### config.mk
export PLATFORM = ihp-sg13g2
export DESIGN_NAME = shift_left_seq
export DESIGN_NICKNAME = d
export VERILOG_FILES = /design/src/rtl/shift_left_seq.sv
export SDC_FILE = /design/constraint.sdc
export NUM_CORES = 1
export LEC_CHECK = 0
export BUFFER_PORTS_ARGS = -buffer_cell sg13g2_buf_4
export CORE_MARGIN = 20
export CORE_UTILIZATION = 56
export DETAILED_ROUTE_END_ITERATION = 6
export PLACE_DENSITY = 0.81
export SYNTH_ARGS = -nofsm -noshare
export SYNTH_HDL_FRONTEND = slang
export SYNTH_SLANG_ARGS = --single-unit
### constraint.sdc
create_clock -name clk -period 1.4 [get_ports clk]
set_input_delay 0.28 -clock clk [delete_from_list [all_inputs] [get_ports clk]]
set_output_delay 0.28 -clock clk [all_outputs]
set_load 0.03 [all_outputs]
### src/rtl/shift_left_seq.sv
// Iterative logical-shift-left / normalise unit.
// Shifts the captured operand one bit per clock. Mode 0 shifts by a requested
// amount and reports bits lost off the MSB; mode 1 shifts until the MSB is set
// and reports how many shifts that took.
module shift_left_seq #(
  parameter int WIDTH = 8,
  parameter int SHW   = 3
) (
  input  logic             clk,
  input  logic             rst_n,
  input  logic             start,
  input  logic             mode,
  input  logic [WIDTH-1:0] A,
  input  logic [SHW-1:0]   i,
  output logic             busy,
  output logic             done,
  output logic [WIDTH-1:0] result,
  output logic [SHW-1:0]   shift_cnt,
  output logic             overflow,
  output logic             zero
);

  typedef enum logic [1:0] {
    ST_IDLE  = 2'd0,
    ST_SHIFT = 2'd1,
    ST_DONE  = 2'd2
  } state_t;

  state_t           state_r, next_state_s;
  logic [WIDTH-1:0] work_r;
  logic [SHW-1:0]   cnt_r;
  logic [SHW-1:0]   amt_r;
  logic             mode_r;
  logic             ovf_acc_r;
  logic             zero_acc_r;

  logic             accept_s;
  logic             no_shift_s;
  logic [WIDTH-1:0] shifted_s;
  logic [SHW-1:0]   cnt_inc_s;
  logic             last_shift_s;
  logic             ovf_next_s;
  logic             busy_d_s;
  logic             done_d_s;

  // Decode of the current operation: acceptance, early-out and shift-step values.
  always_comb begin
    accept_s   = start && ((state_r == ST_IDLE) || (state_r == ST_DONE));
    // A zero operand in normalise mode never gets an MSB, so it finishes at once.
    no_shift_s = mode ? (A[WIDTH-1] || (A == {WIDTH{1'b0}})) : (i == {SHW{1'b0}});
    shifted_s  = {work_r[WIDTH-2:0], 1'b0};
    cnt_inc_s  = cnt_r + {{(SHW-1){1'b0}}, 1'b1};
    // Normalise stops when the bit about to become MSB is set.
    last_shift_s = mode_r ? work_r[WIDTH-2] : (cnt_inc_s == amt_r);
    ovf_next_s   = ovf_acc_r | (~mode_r & work_r[WIDTH-1]);
  end

  // State register.
  always_ff @(posedge clk) begin
    if (!rst_n) begin
      state_r <= ST_IDLE;
    end else begin
      state_r <= next_state_s;
    end
  end

  // Next-state logic.
  always_comb begin
    next_state_s = state_r;
    case (state_r)
      ST_IDLE, ST_DONE: begin
        if (accept_s) begin
          next_state_s = no_shift_s ? ST_DONE : ST_SHIFT;
        end else begin
          next_state_s = ST_IDLE;
        end
      end
      ST_SHIFT: begin
        if (last_shift_s) begin
          next_state_s = ST_DONE;
        end else begin
          next_state_s = ST_SHIFT;
        end
      end
      default: next_state_s = ST_IDLE;
    endcase
  end

  // Handshake outputs decoded from the upcoming state so they can be registered.
  always_comb begin
    busy_d_s = 1'b0;
    done_d_s = 1'b0;
    case (next_state_s)
      ST_SHIFT: busy_d_s = 1'b1;
      ST_DONE:  done_d_s = 1'b1;
      default: begin
        busy_d_s = 1'b0;
        done_d_s = 1'b0;
      end
    endcase
  end

  // Registered busy/done handshake.
  always_ff @(posedge clk) begin
    if (!rst_n) begin
      busy <= 1'b0;
      done <= 1'b0;
    end else begin
      busy <= busy_d_s;
      done <= done_d_s;
    end
  end

  // Work datapath and result registers; results change only on DONE entry.
  always_ff @(posedge clk) begin
    if (!rst_n) begin
      work_r     <= {WIDTH{1'b0}};
      cnt_r      <= {SHW{1'b0}};
      amt_r      <= {SHW{1'b0}};
      mode_r     <= 1'b0;
      ovf_acc_r  <= 1'b0;
      zero_acc_r <= 1'b0;
      result     <= {WIDTH{1'b0}};
      shift_cnt  <= {SHW{1'b0}};
      overflow   <= 1'b0;
      zero       <= 1'b0;
    end else if (accept_s) begin
      work_r     <= A;
      cnt_r      <= {SHW{1'b0}};
      amt_r      <= i;
      mode_r     <= mode;
      ovf_acc_r  <= 1'b0;
      zero_acc_r <= (A == {WIDTH{1'b0}});
      if (no_shift_s) begin
        result    <= A;
        shift_cnt <= {SHW{1'b0}};
        overflow  <= 1'b0;
        zero      <= (A == {WIDTH{1'b0}});
      end else begin
        result    <= result;
        shift_cnt <= shift_cnt;
        overflow  <= overflow;
        zero      <= zero;
      end
    end else if (state_r == ST_SHIFT) begin
      work_r    <= shifted_s;
      cnt_r     <= cnt_inc_s;
      ovf_acc_r <= ovf_next_s;
      if (last_shift_s) begin
        result    <= shifted_s;
        shift_cnt <= cnt_inc_s;
        overflow  <= ovf_next_s;
        zero      <= zero_acc_r;
      end else begin
        result    <= result;
        shift_cnt <= shift_cnt;
        overflow  <= overflow;
        zero      <= zero;
      end
    end else begin
      work_r <= work_r;
      cnt_r  <= cnt_r;
    end
  end

endmodule
==> results of run 1 <==
sequential cells by signal, summed over array words and instances (netlist names):
| register | count |
|---|---|
| amt_r | 3 |
| cnt_r | 3 |
| done | 1 |
| mode_r | 1 |
| overflow | 1 |
| ovf_acc_r | 1 |
| result | 8 |
| shift_cnt | 3 |
| state_r | 1 |
| work_r | 8 |
| zero | 1 |
| zero_acc_r | 1 |
timing repair:
item	in CTS	in global routing
setup buffers	0	1
resized for setup	0	0
setup endpoints to repair	0	4
layout make-up:
type,instances,area (um2)
Sequential cell,32,1570
Multi-Input combinational cell,131,1390
Fill cell,233,1130
Timing Repair Buffer,43,523
Tie cell,32,232
Clock buffer,9,131
Inverter,4,21.8
path summary, 6_finish.rpt:
path | slack (ns) | depth (start not counted) | end | from
hold reg to reg | 0.30 | 2 | work_r[3] | work_r[3]
hold / removal | 0.24 | 3 | amt_r[2] | i[2]
setup / recovery | 0.10 | 6 | result[2] | cnt_r[1]
setup reg to reg | 0.10 | 6 | result[2] | cnt_r[1]
cells by family (layout without fill, tap and decap cells):
logic type / Yosys count / after routing / share of synthesized area, %
simple gates: 82 / 82 / 23.6
flops: 32 / 32 / 51.3
compound gates: 23 / 23 / 7.36
mux: 18 / 18 / 10.7
buf+inv: 10 / 56 / 2.91
xor+xnor: 8 / 8 / 3.80
other cells: 1 / 32 / 0.238
cells in the mapped netlist:
master and count:
a22oi_1 2, and3_1 3, xor2_1 4, mux2_1 17, buf_1 4, nor4_1 2
or4_1 2, and4_1 1, inv_1 4, mux2_2 1, o21ai_1 3, nand2b_1 3
nor3_1 4, buf_8 1, xnor2_1 4, nor2_1 14, nand3_1 6, nand2_1 25
nor3_2 1, dfrbpq_1 32, buf_4 1, nor2b_2 1, and2_1 16, a21oi_2 1
a21oi_1 15, tiehi 1, a21o_1 2, or4_2 1, nor2b_1 3
worst max-delay path: stages (launching register included):
cell,delay (ns)
dfrbpq_1,0.24
xor2_1,0.14
mux2_1,0.19
and4_1,0.12
nor3_2,0.17
buf_1,0.15
mux2_1,0.17
stage by stage:
step           instances  worst slack [ns]  util (%)
6_report             251             0.101      77.4
5_1_grt              251            0.0349      77.4
4_1_cts              250            0.0601      77.2
3_5_place_dp         241            0.0557      74.6
3_3_place_gp         241            0.0736      74.6
2_1_floorplan        205             0.217         -
per-layer routing:
layer	part of all wire, %	global-route usage (%)
Metal2	53	15.3
Metal4	2.3	0
Metal3	44	10.1
Metal5	0	0
power groups by stage:
stage / clock network [uW] / logic (uW) / registers, uW
after floorplan: 0 / 130 / 1320
after global placement: 0 / 208 / 1310
after detailed placement: 0 / 211 / 1320
after CTS: 444 / 212 / 1300
after global routing: 479 / 235 / 1300
final: 435 / 215 / 1300
==> summary.txt, run 1 <==
Outcome: completed
Flop pwr share: 66.7%
Router iterations before antenna repair: 4
Clock tree buffer depth: 2
Post-route design area: 0.00387 mm2
Vias in the first global route: 1432
Die W: 114 um
Ant. Diodes: 0
Final Max Tran Viols: 0
Yosys top cell area share: 51.3%
Avg Vias per Cell: 5.47
Ys Warns: 1
Hold slack: 0.240 ns
Clk pwr share: 22.3%
Cell internal pwr: 1620 uW
Sequential fraction of the synthesis area: 51.3%
# IOs: 30
Layout area overhead: 26.5%
Switch share: 17.0%
Tap cells: 0
CTS buffer count: 9
Port bufs: 29
Crit. End Element: flip-flop
Nets: 268
Layout cell share with drive strength beyond 1: 17.1%
CTS Hold Bufs: 0
Clk Latency, worst-skew pair: 0.21 ns
Fmax: 770 MHz
Crit path arrival time: 1.39 ns
Antenna violations before repair: 0
DIE HEIGHT: 114 um
Top cells by area, synth: dfrbpq_1 51%, mux2_1 10%, nand2_1 5.9%
CTS tree: built
Tightest Pin Transition: 0.200 ns
Largest net degree at the start of global routing: 9
Detailed-routed wire length on Metal4: 126 um
Most frequent cells in the layout: 38 x buf_4, 32 x dfrbpq_1, 32 x tiehi
Initial Util: 61.1%
Clock sink total: 32
Initial drt markers: 80
DPL Wire Length: 4470 um
DP Area: 0.00373 mm2
Setup CP Type: reg2reg
Antenna viol nets, final: 0
Row Count: 18
Final GP Congestion: 0.509
Slew Limit Headroom: 92.0%
DRC: 0
Wire length on Metal2: 2920 um
Cells after Synth: 174
Clock skew: 0.00467 ns
Hold Fails Final Rpt: 0
Cell area after synthesis: 0.00306 mm2
Metal3 WL: 2430 um
Min-Delay Path Class: in2reg
Synth area leader: dfrbpq_1
Drt wl/cell: 21.8 um
Net load switching power: 332 uW
Post-Route WL: 5470 um
Total number of vias: 1374
Combinational share of power: 11.0%
# H-tree levels: 3
Tot Pwr: 1950 uW
Die ar.: 0.0130 mm2
Commonest non-fill, non-tap cell in the layout: buf_4
RSZ-0062 raised after global routing: no
GR Overflow Total: 0
Final setup viols: 0
Total routing usage reported by global routing: 6.19%
FF+latch count, synth: 32
Final period util: 92.8%
First-pass GRT wire length: 8550 um
Clk root buf: buf_4
Maximum vdd drop: 4.49 mV
Power Density: 505 mW/mm2
WP data required: 1.49 ns
Reg clk slew, reported paths: 0.04 ns
Maxcap violations: 0
LEAKAGE: 0.0913 uW
CP Max Fanout: 5
Max-fanout violation count: 0
Library cells used by synthesis: 29
Tmin final: 1.30 ns
Syn avg cell area: 17.6 um2
Post-route setup TNS: 0 ns
Area of the core: 0.00500 mm2
Crit start category: flip-flop
Note: power is estimated with default switching activity, not from simulation.
==> run 2, diff against run 1 <==
--- a/config.mk
+++ b/config.mk
@@ -11,2 +11,3 @@
 export DETAILED_ROUTE_END_ITERATION = 6
+export HOLD_SLACK_MARGIN = 0.06
 export PLACE_DENSITY = 0.81
==> constraint.sdc (replaced) <==
create_clock -name clk -period 1.4 [get_ports clk]
set_input_delay 0.07 -clock clk [delete_from_list [all_inputs] [get_ports clk]]
set_output_delay 0.07 -clock clk [all_outputs]
set_load 0.03 [all_outputs]
==> summary.txt, run 2 (synthesis results as in run 1) <==
# H-tree levels: 3
Maximum vdd drop: 4.02 mV
Layout area overhead: 28.3%
First-pass GRT wire length: 8450 um
Post-route setup TNS: 0 ns
Setup CP Type: reg2reg
RSZ-0062 raised after global routing: no
CP Max Fanout: 7
Reg clk slew, reported paths: 0.04 ns
Hold slack: 0.0731 ns
Avg Vias per Cell: 5.43
Max-fanout violation count: 0
Clock sink total: 32
Crit. End Element: flip-flop
CTS Hold Bufs: 5
Most frequent cells in the layout: 39 x buf_4, 32 x dfrbpq_1, 32 x tiehi
WP data required: 1.50 ns
Power Density: 500 mW/mm2
Total routing usage reported by global routing: 6.15%
Vias in the first global route: 1362
Multi-input logic area: 0.00139 mm2
Initial drt markers: 119
Worst-path cell chain: xor2_1, mux2_1, and4_1, nor3_2, buf_4, mux2_1
Slew Limit Headroom: 92.3%
Drt wl/cell: 22.0 um
Fmax: 742 MHz
# IOs: 30
Total number of vias: 1364
Die ar.: 0.0130 mm2
Final GP Congestion: 0.510
Nets: 268
Final setup viols: 0
Storage element area: 0.00157 mm2
GR Overflow Total: 0
Crit path arrival time: 1.45 ns
Maxcap violations: 0
Antenna viol nets, final: 0
Post-Route WL: 5530 um
Clock tree buffer depth: 2
DRC: 0
Clk root buf: buf_4
Outcome: completed
Die W: 114 um
Crit start category: flip-flop
Router iterations before antenna repair: 4
CTS tree: built
Row Count: 18
Commonest non-fill, non-tap cell in the layout: buf_4
Initial Util: 61.1%
Hold Fails Final Rpt: 0
Area of the core: 0.00500 mm2
Biggest regs: result (8), work_r (8)
Cts repair resizes: 0
Min-Delay Path Class: in2reg
Tap cells: 0
Tightest Pin Transition: 0.193 ns
Crit path max-delay cell type: dfrbpq_1
Largest net degree at the start of global routing: 9
LEAKAGE: 0.0929 uW
Post-CTS setup buffers: 0
Final Max Tran Viols: 0
CTS buffer count: 9
Antenna violations before repair: 0
Clock skew: 0.00376 ns
Final period util: 96.3%
DPL Wire Length: 4480 um
DIE HEIGHT: 114 um
Tmin final: 1.35 ns
Clk Latency, worst-skew pair: 0.21 ns
Ant. Diodes: 0
Cell mode on critical path: mux2_1
Largest stage delay, worst path: 0.24 ns
Fill count: 211
Port bufs: 29
Layout cell share with drive strength beyond 1: 17.5%
-- run 2: cell count changes in the layout (fill, tap and decap cells not counted) --
cell / change
buf_1: -6
dlygate4sd3_1: +5
buf_4: +1
-- run 2: worst max-delay path: cells and delay by family (launching register included) --
| family | cells | cell delay (ns) |
|---|---|---|
| xor+xnor | 1 | 0.17 |
| flops | 1 | 0.24 |
| simple gates | 2 | 0.28 |
| buf+inv | 1 | 0.16 |
| mux | 2 | 0.37 |
-- run 2: metrics by stage --
| step | total power, uW | instance area, um2 | worst slack (ns) | std cells | utilization, % |
|---|---|---|---|---|---|
| 2_1_floorplan | 1450 | 3280 | 0.261 | 205 | - |
| 3_3_place_gp | 1520 | 3710 | 0.168 | 237 | 74.2 |
| 3_5_place_dp | 1530 | 3710 | 0.0776 | 237 | 74.2 |
| 4_1_cts | 1970 | 3920 | 0.0676 | 251 | 78.4 |
| 5_1_grt | 2030 | 3920 | 0.0130 | 251 | 78.4 |
| 6_report | 1960 | 3920 | 0.0514 | 251 | 78.4 |
-- run 2: path summary, 6_finish.rpt --
kind | startpoint | to | slack [ns] | depth (start not counted)
worst min register to register | shift_cnt[2] | shift_cnt[2] | 0.30 | 2
worst min-delay path | rst_n | result[0] | 0.07 | 3
worst max register to register | cnt_r[1] | result[2] | 0.05 | 6
worst max-delay path | cnt_r[1] | result[2] | 0.05 | 6
-- run 2: where the power goes --
group	internal [uW]	switching, uW	total (uW)
Combinational	106	115	222
Sequential	1290	18.5	1300
Clock	234	199	434
-- run 2: final cells by class --
cell class,instances,share of cell area (%)
Clock buffer,9,3.33
Sequential cell,32,40.0
Multi-Input combinational cell,131,35.5
Timing Repair Buffer,43,14.7
Inverter,4,0.556
Tie cell,32,5.93
-- run 2: per-layer routing --
metal   global-route usage, %  part of all wire (%)  wire length (um)
Metal2                   15.6                    53              2960
Metal3                   9.61                    44              2430
Metal4                  0.113                   2.5               141
Metal5                      0                     0                 0
==> run 3, diff against run 2 <==
Settings changed: ABC_AREA from default to 1, CORE_UTILIZATION 56 to 55, PLACE_DENSITY 0.81 to 0.8.
==> summary.txt, run 3 <==
Reg2reg end: result[1]
# H-tree levels: 3
CP Max Fanout: 7
Biggest regs: result (8), work_r (8)
Yosys top cell area share: 52.1%
Fmax: 791 MHz
Outcome: completed
Clock tree buffer depth: 2
Initial drt markers: 71
R2R depth: 10
Slew Limit Headroom: 91.2%
Tap cells: 0
Metal3 WL: 2350 um
FF+latch count, synth: 32
Clk Latency, worst-skew pair: 0.21 ns
Final setup viols: 0
LEAKAGE: 0.0900 uW
WP data required: 1.49 ns
Row Count: 18
First-pass GRT wire length: 8700 um
Router iterations before antenna repair: 4
Final period util: 90.3%
Commonest non-fill, non-tap cell in the layout: buf_4
Ys Warns: 1
Clock skew: 0.00223 ns
Largest stage delay, worst path: 0.36 ns
Layout cell share with drive strength beyond 1: 18.8%
CTS tree: built
Antenna violations before repair: 0
Setup CP Type: in2reg
Reg-to-Reg Start: cnt_r[0]
CTS buffer count: 9
Drt wl/cell: 18.9 um
Power Density: 539 mW/mm2
Endpoint, Worst Hold: amt_r[0]
Avg Vias per Cell: 5.16
Worst-path cell chain: dlygate4sd3_1, buf_4, nor3_1, nand4_1, nand2_1, nand3_1, buf_1, nand3_1, nand2_1, nor2b_1
Hold Fails Final Rpt: 0
Antenna viol nets, final: 0
Crit path arrival time: 1.36 ns
Finished Layout Cells: 282
DRC: 0
Die ar.: 0.0130 mm2
Cell with the most instances after synthesis: dfrbpq_1
Port bufs: 29
Final GP Congestion: 0.472
Tightest Pin Transition: 0.221 ns
# IOs: 30
Nets: 299
Critical hold path startpoint: i[0]
Largest net degree at the start of global routing: 9
Cell area after synthesis: 0.00301 mm2
Hold Path Stages: 3
Synth Flop Type: dfrbpq_1
Max-fanout violation count: 0
Area of the core: 0.00500 mm2
Crit start category: input port
RSZ-0062 raised after global routing: no
Post-route setup TNS: 0 ns
Most frequent cells in the layout: 38 x buf_4, 32 x dfrbpq_1, 32 x tiehi
Vias in the first global route: 1517
Crit path max-delay cell type: dlygate4sd3_1
FF-to-FF setup slack: 0.15 ns
Dpl cells: 266
Initial Util: 60.2%
Crit. End Element: flip-flop
Syn avg cell area: 14.8 um2
Clock sink total: 32
Clk root buf: buf_4
Post-Route WL: 5320 um
Total routing usage reported by global routing: 6.29%
Final Max Tran Viols: 0
Tmin final: 1.26 ns
Detailed-routed wire length on Metal4: 116 um
WP buf/inv: 3
Reg clk slew, reported paths: 0.04 ns
Library cells used by synthesis: 20
Maxcap violations: 0
Wire length on Metal2: 2860 um
Top Family by Delay on Critical Path: simple AND/OR/NAND/NOR gates
Ant. Diodes: 0
GR Overflow Total: 0
Cells after Synth: 203
Critical Path Start: A[0]
Total number of vias: 1454
Layout area overhead: 28.9%
Top cells by area, synth: dfrbpq_1 52%, a21oi_1 6.9%, o21ai_1 6.9%
Die W: 114 um
DIE HEIGHT: 114 um
Top cells by count, synth: 32 x dfrbpq_1, 28 x nand2_1, 23 x a21oi_1, 23 x o21ai_1, 21 x inv_1
Sequential fraction of the synthesis area: 52.1%
Synth area leader: dfrbpq_1
Min-Delay Path Class: in2reg
Maximum vdd drop: 5.51 mV
DPL Wire Length: 4260 um
## run 3: cell count changes after synthesis, moves of 10 or more
cell     delta
and2_1     -16
nand3_1    +12
inv_1      +17
o21ai_1    +20
nand2_2    +10
mux2_1     -17
## run 3: logic make-up (layout without fill, tap and decap cells)
family	count (synthesis)	after routing	synth area share (%)
other	1	32	0.241
xor gates and xnor gates	1	1	0.483
buffers and inverters	31	79	6.88
DFF	32	32	52.1
and+or+nand+nor	91	91	26.0
AOI/OAI and AO/OA	47	47	14.3
## run 3: final cells by class
type	instances	area, um2
flip-flops and latches	32	1570
repair buffers	48	599
clock buffers	9	131
fillers	242	1120
tie cells	32	232
inverters	22	122
multi-input cells	139	1220
## run 3: worst register-to-register path, stage by stage (launching register included)
cell and delay, ns:
dfrbpq_1 0.25, xor2_1 0.19, nor2_1 0.08, nor2_2 0.07, nand2_2 0.07, nand2_2 0.04
nand2_2 0.11, buf_2 0.15, nand3_1 0.05, nand2_1 0.06, nor2b_1 0.06
## run 3: how the worst max path moves through the flow
stage	to	slack, ns	depth (start not counted)
final	result[1]	0.14	10
after floorplan	result[1]	0.38	10
after global routing	result[1]	0.03	10
after detailed placement	result[5]	0.11	10
after CTS	result[5]	0.09	10
after global placement	result[3]	0.16	10
## run 3: metal layers
layer	up-vias	part of all wire, %	track usage (%)
Metal5	-	0	0
Metal4	0	2.2	0
Metal3	20	44	9.80
Metal2	625	54	16.2
Metal1	809	-	-
## run 3: repair_timing
item,4_1_cts,5_1_grt
resized for setup,0,2
hold buffers,4,0
setup buffers,0,3
setup endpoints to repair,0,9
endpoints found under the hold margin,5,0
## run 3: stage by stage
stage / hold WS (ns) / cell area (um2) / setup WS, ns / total power (uW) / util, %
finish: 0.0764 / 3880 / 0.135 / 2090 / 77.6
global placement: 0.252 / 3650 / 0.160 / 1650 / 73.1
CTS: 0.0689 / 3850 / 0.0944 / 2100 / 77.1
floorplan: 0.193 / 3230 / 0.375 / 1550 / -
global route: 0.0700 / 3880 / 0.0332 / 2190 / 77.6
detailed placement: 0.249 / 3650 / 0.108 / 1660 / 73.1
## run 3: power by group
part | internal, uW | switching (uW) | total, uW
clock network | 234 | 196 | 431
registers | 1330 | 24.5 | 1350
logic | 131 | 176 | 307
total | 1690 | 397 | 2090
